[src/rtl/riscv.sv]
// Shared core types plus the boot-loader additions used by imem_loader.
package riscv;

  typedef logic [31:0] word_t;
  typedef word_t       ir_t;

  typedef enum logic [2:0] {
    IDLE,
    LEN_LO,
    LEN_HI,
    DATA,
    WRITE,
    CHECK,
    DONE,
    ERROR
  } loader_state_t;

  localparam logic [7:0] LOADER_MAGIC = 8'hA5;

endpackage

[src/rtl/loader_word_asm.sv]
// Byte-lane assembler: collects NUM_LANES bytes little-endian into one word.
// word shows the lanes including the byte arriving this cycle, so the caller
// can register the full word on the same cycle word_vld strobes.
module loader_word_asm #(
  parameter int NUM_LANES = 4,
  parameter int VEC_W     = 8
) (
  input  logic                       clk,
  input  logic                       reset,
  input  logic                       clear,
  input  logic                       in_vld,
  input  logic [VEC_W-1:0]           in_byte,
  output logic [NUM_LANES*VEC_W-1:0] word,
  output logic                       word_vld
);

  localparam int CW = $clog2(NUM_LANES);

  logic [CW-1:0]                     lane_cnt;
  logic [NUM_LANES-1:0][VEC_W-1:0]   lanes;
  logic [NUM_LANES-1:0][VEC_W-1:0]   lanes_nxt;

  // Each lane captures the incoming byte only when the lane counter points at it.
  for (genvar i = 0; i < NUM_LANES; i++) begin : g_lane
    assign lanes_nxt[i] = (in_vld && lane_cnt == CW'(i)) ? in_byte : lanes[i];
  end

  assign word     = lanes_nxt;
  assign word_vld = in_vld && (lane_cnt == CW'(NUM_LANES - 1));

  // Lane storage and counter; the counter wraps naturally after the last lane.
  always_ff @(posedge clk) begin
    if (reset || clear) begin
      lane_cnt <= '0;
      lanes    <= '0;
    end else if (in_vld) begin
      lanes    <= lanes_nxt;
      lane_cnt <= lane_cnt + CW'(1);
    end
  end

endmodule

[src/rtl/imem_loader.sv]
// Boot-time instruction memory loader: parses MAGIC/LEN/payload/CSUM frames,
// writes payload words from address 0 and releases the core on success.
module imem_loader
  import riscv::*;
#(
  parameter int         ADDR_WIDTH = 9,
  parameter logic [7:0] MAGIC      = LOADER_MAGIC
) (
  input  logic                  clk,
  input  logic                  reset,
  input  logic [7:0]            rx_data,
  input  logic                  rx_valid,
  output logic                  rx_ready,
  output logic                  imem_we,
  output logic [ADDR_WIDTH-1:0] imem_addr,
  output word_t                 imem_data,
  input  logic                  imem_wready,
  output logic                  cpu_reset,
  output logic                  done,
  output logic                  error
);

  localparam int          WCW = ADDR_WIDTH + 1;
  localparam logic [15:0] CAP = 16'(2 ** ADDR_WIDTH);

  loader_state_t   state, state_nxt;
  logic            rdy_en;
  logic [7:0]      len_lo;
  logic [WCW-1:0]  n_words;
  logic [WCW-1:0]  word_cnt;
  logic [WCW-1:0]  word_cnt_inc;
  logic [7:0]      csum;
  logic [15:0]     n16;
  logic            len_bad;
  logic            rx_fire;
  logic            wr_fire;
  logic            asm_clear;
  logic            asm_vld;
  logic            word_vld;
  word_t           asm_word;

  // rdy_en keeps rx_ready low for the first cycle after reset is released.
  assign rx_ready     = rdy_en && !reset && (state != WRITE);
  assign rx_fire      = rx_valid && rx_ready;
  assign wr_fire      = imem_we && imem_wready;
  assign done         = (state == DONE);
  assign error        = (state == ERROR);
  assign n16          = {rx_data, len_lo};
  assign len_bad      = (n16 == 16'd0) || (n16 > CAP);
  assign word_cnt_inc = word_cnt + WCW'(1);
  assign asm_clear    = (state == LEN_HI) && rx_fire;
  assign asm_vld      = (state == DATA) && rx_fire;

  loader_word_asm #(
    .NUM_LANES (4),
    .VEC_W     (8)
  ) u_asm (
    .clk      (clk),
    .reset    (reset),
    .clear    (asm_clear),
    .in_vld   (asm_vld),
    .in_byte  (rx_data),
    .word     (asm_word),
    .word_vld (word_vld)
  );

  // State register.
  always_ff @(posedge clk) begin
    if (reset) state <= IDLE;
    else       state <= state_nxt;
  end

  // Next-state: byte-driven transitions, plus write acceptance leaving WRITE.
  always_comb begin
    state_nxt = state;
    unique case (state)
      IDLE:   if (rx_fire && rx_data == MAGIC) state_nxt = LEN_LO;
      LEN_LO: if (rx_fire) state_nxt = LEN_HI;
      LEN_HI: if (rx_fire) state_nxt = len_bad ? ERROR : DATA;
      DATA:   if (word_vld) state_nxt = WRITE;
      WRITE:  if (wr_fire) state_nxt = (word_cnt_inc == n_words) ? CHECK : DATA;
      CHECK:  if (rx_fire) state_nxt = (rx_data == csum) ? DONE : ERROR;
      DONE:   state_nxt = DONE;
      ERROR:  if (rx_fire && rx_data == MAGIC) state_nxt = LEN_LO;
      default: state_nxt = IDLE;
    endcase
  end

  // Frame datapath: length, checksum, word counter and the held write request.
  always_ff @(posedge clk) begin
    if (reset) begin
      rdy_en    <= 1'b0;
      cpu_reset <= 1'b1;
      len_lo    <= '0;
      n_words   <= '0;
      word_cnt  <= '0;
      csum      <= '0;
      imem_we   <= 1'b0;
      imem_addr <= '0;
      imem_data <= '0;
    end else begin
      rdy_en    <= 1'b1;
      // Core leaves reset one cycle after DONE is reached.
      cpu_reset <= (state != DONE);
      if (state == LEN_LO && rx_fire) len_lo <= rx_data;
      if (asm_clear) begin
        n_words  <= n16[WCW-1:0];
        word_cnt <= '0;
        csum     <= '0;
      end
      if (asm_vld) csum <= csum ^ rx_data;
      if (word_vld) begin
        imem_we   <= 1'b1;
        imem_addr <= word_cnt[ADDR_WIDTH-1:0];
        imem_data <= asm_word;
      end
      if (wr_fire) begin
        imem_we  <= 1'b0;
        word_cnt <= word_cnt_inc;
      end
    end
  end

endmodule

[config.mk]
export PLATFORM = ihp-sg13g2
export DESIGN_NAME = imem_loader
export DESIGN_NICKNAME = d
export VERILOG_FILES = /design/src/rtl/riscv.sv /design/src/rtl/loader_word_asm.sv /design/src/rtl/imem_loader.sv
export SDC_FILE = /design/constraint.sdc
export NUM_CORES = 1
export LEC_CHECK = 0
export ABC_AREA = 1
export BUFFER_PORTS_ARGS = -buffer_cell sg13g2_buf_2
export CAP_MARGIN = 0
export CORE_MARGIN = 30
export CORE_UTILIZATION = 45
export CTS_BUF_LIST = sg13g2_buf_4 sg13g2_buf_8 sg13g2_buf_16
export CTS_CLUSTER_DIAMETER = 30
export CTS_CLUSTER_SIZE = 7
export DETAILED_ROUTE_END_ITERATION = 10
export GPL_ROUTABILITY_DRIVEN = 0
export PLACE_DENSITY = 0.71
export SLEW_MARGIN = 5
export SYNTH_ARGS = -nofsm -noshare
export SYNTH_HDL_FRONTEND = slang
export SYNTH_SLANG_ARGS = --single-unit
[constraint.sdc]
create_clock -name clk -period 1.38 [get_ports clk]
set_input_delay 0.138 -clock clk [delete_from_list [all_inputs] [get_ports clk]]
set_output_delay 0.138 -clock clk [all_outputs]
set_load 0.03 [all_outputs]
**Word-level counts from Yosys, hierarchy flattened**

Cells that the tools add are included.

- Bits in registers: 117
- Bits in latches: 0
- RAM bits: 0
- ROM bits: 0
- Output and inout bits: 46
- Memories: 0

- Add/sub/neg operators: 2
- $mul: 0
- Divide/modulo/power cells: 0
- Order comparisons: 1
- Equality and inequality tests: 21
- Shifts and indexed selects: 0
- Multiplexer cells: 19
- Bitwise gates (word level): 1
- Reductions and logical operators: 23

Operators with widths:

| kind | count |
|---|---|
| 2-to-1 mux 8 bit | 6 |
| 2-to-1 mux 3 bit | 8 |
| case mux 3 bit (7 select lines) | 1 |
| 2-to-1 mux 10 bit | 2 |
| greater-than comparator 16 x 10 -> 1 bit, second input constant | 1 |
| logical NOT 16 bit | 1 |
| == test 3 bit, second input constant | 4 |
| logical AND 1 bit | 12 |
| adder 10 x 1 -> 10 bit, second input constant | 1 |
| == test 10 bit | 1 |
| == test 8 bit | 1 |
| == test 8 bit, second input constant | 1 |
| != test 2 bit, second input constant | 4 |
| XOR 8 bit | 1 |
| == test 3 x 2 -> 1 bit, second input constant | 2 |
| != test 3 bit, second input constant | 2 |
| AND reduction 6 bit | 1 |
| == test 2 bit, second input constant | 2 |
| != test 2 x 1 -> 1 bit, second input constant | 2 |
| nonzero test 2 bit | 2 |
| OR reduction 2 bit | 2 |
| == test 3 x 1 -> 1 bit, second input constant | 1 |
| logical NOT 3 bit | 1 |
| adder 2 x 1 -> 2 bit, second input constant | 1 |
| other kinds (5) | 7 |

**Depth between registers and ports, before layout**

Gate-level depths: netlist of run 1.

- Depth after elaboration: 8
- Gate-level depth with buffers: 16
- Depth with buffers taken out: 15

**Hierarchy**

Synthesis of run 1 repeated with hierarchy kept, for this count alone.

- Cell total of the unflattened synthesis: 675
- Area total of the unflattened synthesis: 10338.1 um^2

Modules (own cells, without submodules):

| module | times used | cells each | area an instance (um^2) | sequential area each (um^2) |
|---|---|---|---|---|
| imem_loader | 1 | 454 | 7157.5 | 4066.1 |
| loader_word_asm | 1 | 221 | 3180.6 | 1665.6 |

**Least setup slack after synthesis of run 1**

OpenSTA, ideal clock, no wires.

- Path kind: register to register
- From: register state[2]
- To: register state[1]
- Library setup time: 124 ps
- Arrival: 1242 ps
- Data required time: 1256 ps
- Slack: 15 ps
- Cell stages (with the launch flop): 15
- Clock period less this slack: 1365 ps
- Cells stage by stage: dfrbpq_1 inv_4 nor3_2 inv_1 and3_2 nand2_2 nor2_2 inv_2 nor2_2 nand2_1 buf_4 nand2_1 nand2_2 nor3_1 a21oi_2

- Word-level cells in the longest chain between the ends: 7
- Elaborated cells on any way between the ends: 23
- Classes of those cells: eq/ne: 14; mux: 1; reduce/logical: 8

Ends and longest elaborated chain:

| element | line | source |
|---|---|---|
| from (decl) | imem_loader.sv:26 | `loader_state_t state, state_nxt;` |
| from (signal assigned) | imem_loader.sv:70 | `else state <= state_nxt;` |
| != test 3 bit * | imem_loader.sv:43 | `assign rx_ready = rdy_en && !reset && (state != WRITE);` |
| logical AND 1 bit * | imem_loader.sv:43 |  |
| via rx_ready | imem_loader.sv:13 | `output logic rx_ready,` |
| logical AND 1 bit * | imem_loader.sv:44 | `assign rx_fire = rx_valid && rx_ready;` |
| logical AND 1 bit | imem_loader.sv:52 | `assign asm_vld = (state == DATA) && rx_fire;` |
| logical AND 1 bit | loader_word_asm.sv:29 | `assign word_vld = in_vld && (lane_cnt == CW'(NUM_LANES - 1));` |
| != test 2 x 1 -> 1 bit (no line) | -- |  |
| AND reduction 6 bit (no line) * | -- |  |

Mark *: on every way through the listed nets, which the timed path passes. The rest lies on a longest branch.
A chain may end at the register's enable or synchronous reset.

**Worst setup path after layout of run 1**

- From: register state[1]
- To: register state[1]

- Word-level cells in the longest chain between the ends: 7
- Elaborated cells on any way between the ends: 23
- Classes of those cells: eq/ne: 14; mux: 1; reduce/logical: 8

Ends and longest elaborated chain:

| element | line |
|---|---|
| != test 3 bit | imem_loader.sv:43 |
| logical AND 1 bit | imem_loader.sv:43 |
| logical AND 1 bit | imem_loader.sv:44 |
| logical AND 1 bit | imem_loader.sv:52 |
| logical AND 1 bit | loader_word_asm.sv:29 |
| != test 2 x 1 -> 1 bit (no line) | -- |
| AND reduction 6 bit (no line) | -- |

Parallel ways exist; a longest one is shown, timed or not.

==> qor.yml, run 1 <==
status:
  status: "complete, but fails checks"
  violations: "fanout limit, setup timing"
final_layout:
  multi_input_comb_area_sq_um: 3310
  layout.cells.non_filler: 803
  drive_above_1_share: 0.189
  area_growth_pct: 28.4
  diodes: 0
  fillers: 1114
  fin_nets: 814
  final-seq-area_sq_um: 5350
  final_area_sq_um: 12000
critical_path:
  cp-start-kind: "register"
  cp_max_fo: 5
  worstPathArrival_ns: 1.62
  regToRegSetupSlack_ns: -0.06
  cp-startpoint: "state[1]"
  worstPathRequired_ns: 1.56
  path_class: "reg -> reg"
  cp-endpoint: "state[1]"
  rr_startpoint: "state[1]"
  endpoint_kind: "register"
  r2r.worst_path.cells: 14
  worstReg2RegEnd: "state[1]"
power:
  power_density_nw_per_um2: 621
  p_leak_uw: 0.612
  fin_total_pwr_uw: 7470
  ir_drop_mv: 6.93
cts:
  path_clk_slew_ns: 0.03
  cts_buffer_depth: 2
  cts-htree-levels: 4
  cts_tree: "built"
  cts_buffers: 17
  clock_sinks: 109
  root_buffer: "buf_8"
  clkLatencyLatePin_ns: 0.30
floorplan:
  dieArea_sq_um: 41700
  row_count: 38
  tapCellCount: 0
  die_y_microns: 204
  pin_count: 58
  core_sq_um: 20700
  initial_core_util: 0.453
  die_w_microns: 204
logic_synthesis:
  synth_largest_area_cell: "dfrbpq_1"
  synth_compound_gate_area_share: 0.173
  synth_area_leaders: "dfrbpq_1, o21ai_1, a21oi_1, nor2_1, nand2_1"
  synth_comb_area_leader: "compound AO/OA/AOI/OAI gates"
  synth.top_cell.area_share: 0.570
  netlist_area_sq_um: 9370
  ys.flop_type: "dfrbpq_1"
  synth_simple_gate_area_share: 0.148
  seq_area_frac_synth: 0.570
  synth_xor_area_frac: 0.0248
  yosys_register_bits: 109
  synthMuxAreaShare: 0
  synth.avg_cell_area_sq_um: 16.8
  synth_cells: 559
  synth_warnings: 1
  synth_cell_types: 32
grt:
  gr-total-overflow: 0
  grt_start_max_net_pins: 17
  track_usage: 0.0574
  grt_pass1_vias: 4291
  grt_pass1_wl_microns: 27700
  antenna_found_initial: 0
route:
  drt-pass1-iter-count: 4
  vias: 4341
  metal4_length_microns: 693
  drc_errors: 0
  drt-total-wl_microns: 18100
  metal3_wirelength_microns: 7070
  avgViaCountPerCell: 5.41
  postRouteAntennaNets: 0
  wl_metal2_microns: 10300
  wl_per_cell_microns: 22.5
  drt_iter0_markers: 195
sta:
  fin_crit_sh: 1.04
  rsz0062_at_grt: "true"
  finalHoldViolCount: 0
  skew_ns: 0.00510
  drv_fanout: 1
  slew_headroom: 0.903
  setup_viol: 6
  slew_viol_final: 0
  period_minus_slack_ns: 1.44
  setup_ws_ns: -0.0613
  fmax_mhz: 694
  worst_pin_slew_ns: 0.244
hold_path:
  worstHoldPathType: "in -> reg"
run:
  maxCapViolations: 0
placement:
  place_inst: 770
  dp_hpwl_microns: 14200
  dpl-instance-area_sq_um: 11000
  port_buffers: 57
-- registers in the layout (all words and copies together) (netlist names) --
name and count:
u_asm.lanes 24, n_words 10, rdy_en 1, state 3
cpu_reset 1, csum 8, imem_data 32, imem_addr 9
imem_we 1, len_lo 8, u_asm.lane_cnt 2, word_cnt 10
-- cell usage in the layout (no fill, tap or decap), types with 11 or more instances in the layout --
cell type / instances
nand3_1: 17
buf_1: 65
a22oi_1: 13
tiehi: 109
dfrbpq_1: 104
nand2_1: 45
buf_2: 70
xor2_1: 12
inv_1: 50
nor2_2: 11
nand2b_1: 15
buf_8: 13
buf_16: 16
nor2_1: 46
a21oi_1: 71
o21ai_1: 82
-- power breakdown --
group	switching, uW	internal, uW
Sequential	26.1	4350
Combinational	303	161
Clock	889	1740
-- cells by family after synthesis --
group,Yosys count
buf+inv,94
other cells,1
flops,109
xor+xnor,16
compound gates,175
simple gates,164
-- per-stage QoR --
stage | hold slack [ns] | util | setup WS, ns | TNS (ns)
floorplan | 0.268 | - | 0.0147 | 0
global placement | 0.281 | 0.530 | 0.0456 | 0
detailed placement | 0.285 | 0.530 | -0.0382 | -0.0412
CTS | 0.0725 | 0.567 | -0.0463 | -0.0463
global route | 0.0569 | 0.582 | -0.168 | -1.06
finish | 0.0993 | 0.582 | -0.0613 | -0.140
-- what timing repair did --
| action | in CTS | in global routing |
|---|---|---|
| hold buffers | 0 | 0 |
| pin swaps | 1 | 14 |
| setup buffers | 0 | 13 |
| resized for setup | 3 | 44 |
| endpoints found under the setup margin | 4 | 71 |
| cloned | 0 | 0 |
-- how the worst min path moves through the flow --
| stage | start | cells after the start | slack, ns | to |
|---|---|---|---|---|
| 6_report | rx_data[7] | 3 | 0.1 | u_asm.lanes[15] |
| 5_1_grt | rx_data[7] | 3 | 0.06 | u_asm.lanes[15] |
| 4_1_cts | rx_data[7] | 3 | 0.07 | u_asm.lanes[15] |
| 3_5_place_dp | u_asm.lanes[15] | 2 | 0.29 | u_asm.lanes[15] |
| 3_3_place_gp | imem_data[26] | 2 | 0.28 | imem_data[26] |
| 2_1_floorplan | u_asm.lanes[11] | 2 | 0.27 | u_asm.lanes[11] |
-- worst max-delay path: stages (launching register included) --
cell and delay [ns]:
dfrbpq_1 0.21, nor3_2 0.07, inv_2 0.04, and3_2 0.14
nand2_2 0.06, nor2_2 0.07, inv_2 0.05, nor2_2 0.08
nand2_2 0.10, buf_8 0.11, nand2_1 0.04, nand2_2 0.08
buf_1 0.11, nor3_2 0.09, a21oi_2 0.07
-- routing by layer --
metal,GRT usage,share of wire
Metal2,0.153,0.57
Metal3,0.0838,0.39
Metal5,0,0.00044
Metal4,0.000526,0.038
-- layout make-up --
class	count	area share
Clock buffer	17	0.0623
Clock inverter	3	0.00136
Inverter	57	0.0282
Multi-Input combinational cell	355	0.275
Sequential cell	109	0.445
Tie cell	109	0.0657
Timing Repair Buffer	153	0.123
-- cells in the mapped netlist, types with 6 or more instances --
library cell	instances
a22oi_1	13
buf_4	6
nor2_1	50
o21ai_1	82
nor2_2	7
buf_8	6
nand2b_1	15
xor2_1	12
nand3_1	17
dfrbpq_1	109
nand2_1	46
buf_1	21
inv_1	52
nor3_1	7
a21oi_1	77
Power figures use the tool's default switching activity.
==> inputs of run 2 (changes only) <==
Settings changed: ABC_AREA 1 to unset.
==> qor.yml, run 2 <==
final_layout:
  largest_register_ffs: 32
  mostFrequentLayoutCell: "nand2_1"
  post-route-util: 0.557
  fin_nets: 857
  area_growth_pct: 20.6
  final_cell_mix: "nand2_1, a21oi_1, tiehi"
  regMostFlops: "imem_data"
  diodes: 0
  drive_above_1_share: 0.122
  multi_input_comb_area_sq_um: 4120
  fillers: 1214
  final-seq-area_sq_um: 5340
  largestRegisters: "imem_data x32, u_asm.lanes x24"
route:
  drt-pass1-iter-count: 4
  vias: 4803
  drc_errors: 0
  avgViaCountPerCell: 5.68
  drt-total-wl_microns: 20300
  postRouteAntennaNets: 0
  wl_per_cell_microns: 24.0
  drt_iter0_markers: 207
sta:
  slew_headroom: 0.898
  finalHoldViolCount: 0
  fmax_mhz: 767
  skew_ns: 0.0121
  drv_fanout: 1
  fin_crit_sh: 0.944
  period_minus_slack_ns: 1.30
  setup_viol: 0
  slew_viol_final: 0
  worst_pin_slew_ns: 0.255
  setup_ws_ns: 0.0768
critical_path:
  endpoint_kind: "register"
  cp_max_fo: 5
  worstPathArrival_ns: 1.47
  rr_startpoint: "word_cnt[1]"
  worstPathRequired_ns: 1.55
  path_cells: "buf_1, nor2b_1, mux2_1, nand3b_1, a21o_1, nor4_1, buf_1, o21ai_1"
  cp-startpoint: "word_cnt[1]"
  path_class: "reg -> reg"
  max_stage_delay_ns: 0.20
  cp-start-kind: "register"
  cp_slowest_cell: "dfrbpq_1"
  cp_common_cell: "buf_1"
  cp_num_buf_inv: 2
  path_delay_family: "simple AND/OR/NAND/NOR gates"
logic_synthesis:
  synth_compound_gate_area_share: 0.128
  yosys_register_bits: 109
  synth.top_cell.area_share: 0.522
  synth_largest_area_cell: "dfrbpq_1"
  synth_cells: 640
  ys_top_cells_by_count: "nand2_1, a21oi_1, dfrbpq_1, nor2_1, buf_1"
  synth_area_leaders: "dfrbpq_1, nand2_1, a21oi_1, buf_8, nor2_1"
  synth_most_common_cell: "nand2_1"
  seq_area_frac_synth: 0.522
  synth.avg_cell_area_sq_um: 16.0
  synthMuxAreaShare: 0.00550
  synth_simple_gate_area_share: 0.244
  netlist_area_sq_um: 10200
  synth_comb_area_leader: "simple AND/OR/NAND/NOR gates"
  synth_xor_area_frac: 0.0241
  ys.flop_type: "dfrbpq_1"
  synth_warnings: 1
  synth_cell_types: 36
cts:
  cts-htree-levels: 4
  cts_buffers: 17
  postCtsHoldBufs: 0
  root_buffer: "buf_8"
  clock_sinks: 109
  path_clk_slew_ns: 0.03
  cts_buffer_depth: 2
  clkLatencyLatePin_ns: 0.30
  cts_tree: "built"
floorplan:
  pin_count: 58
  core_sq_um: 22100
  die_w_microns: 211
  die_y_microns: 211
  dieArea_sq_um: 44400
  row_count: 39
  initial_core_util: 0.462
  tapCellCount: 0
power:
  fin_total_pwr_uw: 7320
  p_leak_uw: 0.673
  power_density_nw_per_um2: 593
  ir_drop_mv: 11.0
status:
  violations: "fanout limit"
  status: "complete, but fails checks"
run:
  maxCapViolations: 0
grt:
  track_usage: 0.0613
  gr-total-overflow: 0
  antenna_found_initial: 0
  grt_pass1_wl_microns: 32000
  grt_start_max_net_pins: 17
  grt_pass1_vias: 4841
hold_path:
  hp-start: "rx_data[6]"
  worstHoldPathType: "in -> reg"
placement:
  dp_hpwl_microns: 16100
  place_ws_ns: 0.0120
  port_buffers: 57
## run 2: cell types whose count changed in the layout (fill, tap and decap cells not counted), sizes merged, moves of 12 or more
cell,before,now
nand3b,0,13
buf,170,158
inv,60,15
o21ai,82,22
nand2,51,165
nor2,57,31
a21oi,78,110
## run 2: final timing paths
kind | endpoint | slack (ns) | depth (start not counted)
worst min-delay path | len_lo[6] | 0.07 | 3
worst min register to register | imem_data[0] | 0.30 | 2
worst max-delay path | state[1] | 0.08 | 8
worst max register to register | state[1] | 0.08 | 8
## run 2: final cells by class
| class | count | area share |
|---|---|---|
| flip-flops and latches | 109 | 0.433 |
| multi-input cells | 455 | 0.334 |
| repair buffers | 141 | 0.101 |
| tie cells | 109 | 0.0641 |
| clock buffers | 17 | 0.0607 |
| inverters | 12 | 0.00573 |
| clock inverters | 3 | 0.00132 |
## run 2: stage by stage
| stage | TNS, ns | cells | area (sq um) | hold WS [ns] |
|---|---|---|---|---|
| 3_3_place_gp | 0 | 822 | 11500 | 0.281 |
| 3_5_place_dp | 0 | 823 | 11500 | 0.288 |
| 6_report | 0 | 846 | 12300 | 0.0656 |
| 4_1_cts | 0 | 843 | 12300 | 0.0483 |
| 5_1_grt | -0.0211 | 846 | 12300 | 0.0663 |
| 2_1_floorplan | 0 | 748 | 11000 | 0.207 |
## run 2: repair_timing
item / 4_1_cts / 5_1_grt
gates resized for setup: 0 / 3
setup endpoints to repair: 0 / 51
setup buffers: 0 / 3
## run 2: report_power, final
group / internal [uW] / total, uW / switching (uW)
clock network: 1740 / 2620 / 881
registers: 4310 / 4330 / 22.2
logic: 111 / 363 / 252
total: 6170 / 7320 / 1150
## run 2: per-layer routing
metal,routed length (microns),global-route usage
Metal5,0,0
Metal4,648,0.000489
Metal3,8340,0.0934
Metal2,11300,0.158
## run 2: worst min-delay path, stage by stage
cell and delay [ns]:
buf_2 0.09, nand2_1 0.04, a21oi_1 0.05
## run 2: cells by family after synthesis
family | count (synthesis)
and+or+nand+nor | 294
AOI/OAI and AO/OA | 141
DFF | 109
buffers and inverters | 75
xor gates and xnor gates | 17
muxes | 3
other | 1
==> inputs of run 3 (changes only) <==
Settings changed: CORE_UTILIZATION 45 to 50, PLACE_DENSITY 0.71 to 0.77.
==> qor.yml, run 3 (synthesized netlist as in run 2, its figures left out) <==
status:
  status: "complete, but fails checks"
  violations: "fanout limit"
sta:
  setup_viol: 0
  period_minus_slack_ns: 1.31
  fin_crit_sh: 0.949
  tns_ns: 0
  worst_pin_slew_ns: 0.282
  fmax_mhz: 763
  drv_fanout: 1
  skew_ns: 0.0217
  slew_viol_final: 0
  slew_headroom: 0.887
  finalHoldViolCount: 0
final_layout:
  largest_register_ffs: 32
  fillers: 1048
  final_cell_mix: "nand2_1, a21oi_1, tiehi"
  diodes: 0
  regMostFlops: "imem_data"
  largestRegisters: "imem_data x32, u_asm.lanes x24"
  area_growth_pct: 19.0
  fin_nets: 846
  post-route-util: 0.611
  mostFrequentLayoutCell: "nand2_1"
  layout.cells.non_filler: 835
  drive_above_1_share: 0.119
critical_path:
  path_depth: 8
  r2r.worst_path.cells: 8
  max_stage_delay_ns: 0.25
  cp-start-kind: "register"
  cp_slowest_cell: "nor3_1"
  path_delay_family: "simple AND/OR/NAND/NOR gates"
  endpoint_kind: "register"
  path_cells: "nand3b_1, buf_1, buf_1, nor2_1, nor3_1, or3_1, a221oi_1, o21ai_1"
  cp_num_buf_inv: 2
  path_class: "reg -> reg"
  worstPathRequired_ns: 1.54
  cp_max_fo: 8
  worstPathArrival_ns: 1.47
  cp_common_cell: "buf_1"
grt:
  track_usage: 0.0651
  grt_pass1_vias: 4826
  antenna_found_initial: 0
  grt_pass1_wl_microns: 31600
  gr-total-overflow: 0
  grt_start_max_net_pins: 17
route:
  wl_per_cell_microns: 23.8
  vias: 4805
  drt_iter0_markers: 307
  postRouteAntennaNets: 0
  avgViaCountPerCell: 5.75
  wl_metal2_microns: 9990
  drt-total-wl_microns: 19800
  drc_errors: 0
  metal3_wirelength_microns: 9080
  metal4_length_microns: 751
  drt-pass1-iter-count: 5
placement:
  dp_hpwl_microns: 15700
  port_buffers: 57
  place_inst: 814
floorplan:
  die_w_microns: 203
  tapCellCount: 0
  row_count: 37
  initial_core_util: 0.513
  die_y_microns: 203
  dieArea_sq_um: 41200
  core_sq_um: 19900
  pin_count: 58
cts:
  cts_buffers: 17
  cts_buffer_depth: 2
  root_buffer: "buf_8"
  postCtsHoldBufs: 0
  clock_sinks: 109
  path_clk_slew_ns: 0.03
  cts-htree-levels: 4
  clkLatencyLatePin_ns: 0.31
  cts_tree: "built"
power:
  ir_drop_mv: 11.4
  p_clk_frac: 0.359
  power_frac_comb: 0.048
  p_switching_uw: 1150
  intPower_uw: 6150
  p_sw_frac: 0.158
  power_density_nw_per_um2: 600
  fin_total_pwr_uw: 7300
  p_seq_frac: 0.593
  p_leak_uw: 0.540
hold_path:
  whs_path_depth: 2
  worstHoldPathType: "in -> reg"
run:
  maxCapViolations: 0
[run 3: cell count changes in the layout (fill, tap and decap cells not counted), sizes merged]
cell,change
buf,-11
[run 3: what timing repair did]
action	4_1_cts	5_1_grt
endpoints found under the setup margin	0	25
resized for setup	0	4
setup buffers	0	1
[run 3: stage by stage]
stage                     worst slack, ns  hold slack (ns)  instance area, sq um
after global routing              -0.0155           0.0358                 12200
after CTS                          0.0450           0.0109                 12200
after detailed placement           0.0473            0.289                 11400
final                              0.0700           0.0286                 12200
after floorplan                     0.140            0.207                 11000
after global placement             0.0716            0.280                 11400
[run 3: per-layer routing]
layer | track usage | part of all wire | vias up
Metal1 | - | - | 2502
Metal2 | 0.161 | 0.50 | 2161
Metal3 | 0.105 | 0.46 | 140
Metal4 | 0.000316 | 0.038 | 2
Metal5 | 0 | 0.0013 | -
[run 3: area by class of cell]
cell class                 count  area [sq um]  area share
sequential                   109          5340       0.438
multi-input combinational    455          4120       0.338
timing repair buffer         130          1100      0.0900
tie                          109           791      0.0649
clock buffer                  17           749      0.0615
inverter                      12          68.9     0.00566
clock inverter                 3          16.3     0.00134
[run 3: final timing paths]
| path | end | slack [ns] | startpoint |
|---|---|---|---|
| worst max-delay path | state[1] | 0.07 | rdy_en |
| worst max register to register | state[1] | 0.07 | rdy_en |
| worst min-delay path | rdy_en | 0.03 | reset |
| worst min register to register | imem_data[17] | 0.30 | imem_data[17] |
[run 3: power by group through the flow]
stage	clock (uW)	sequential, uW	combinational [uW]
after floorplan	0	4360	286
after global placement	0	4370	319
after detailed placement	0	4370	332
after CTS	2680	4330	339
after global routing	2800	4330	381
final	2620	4330	351
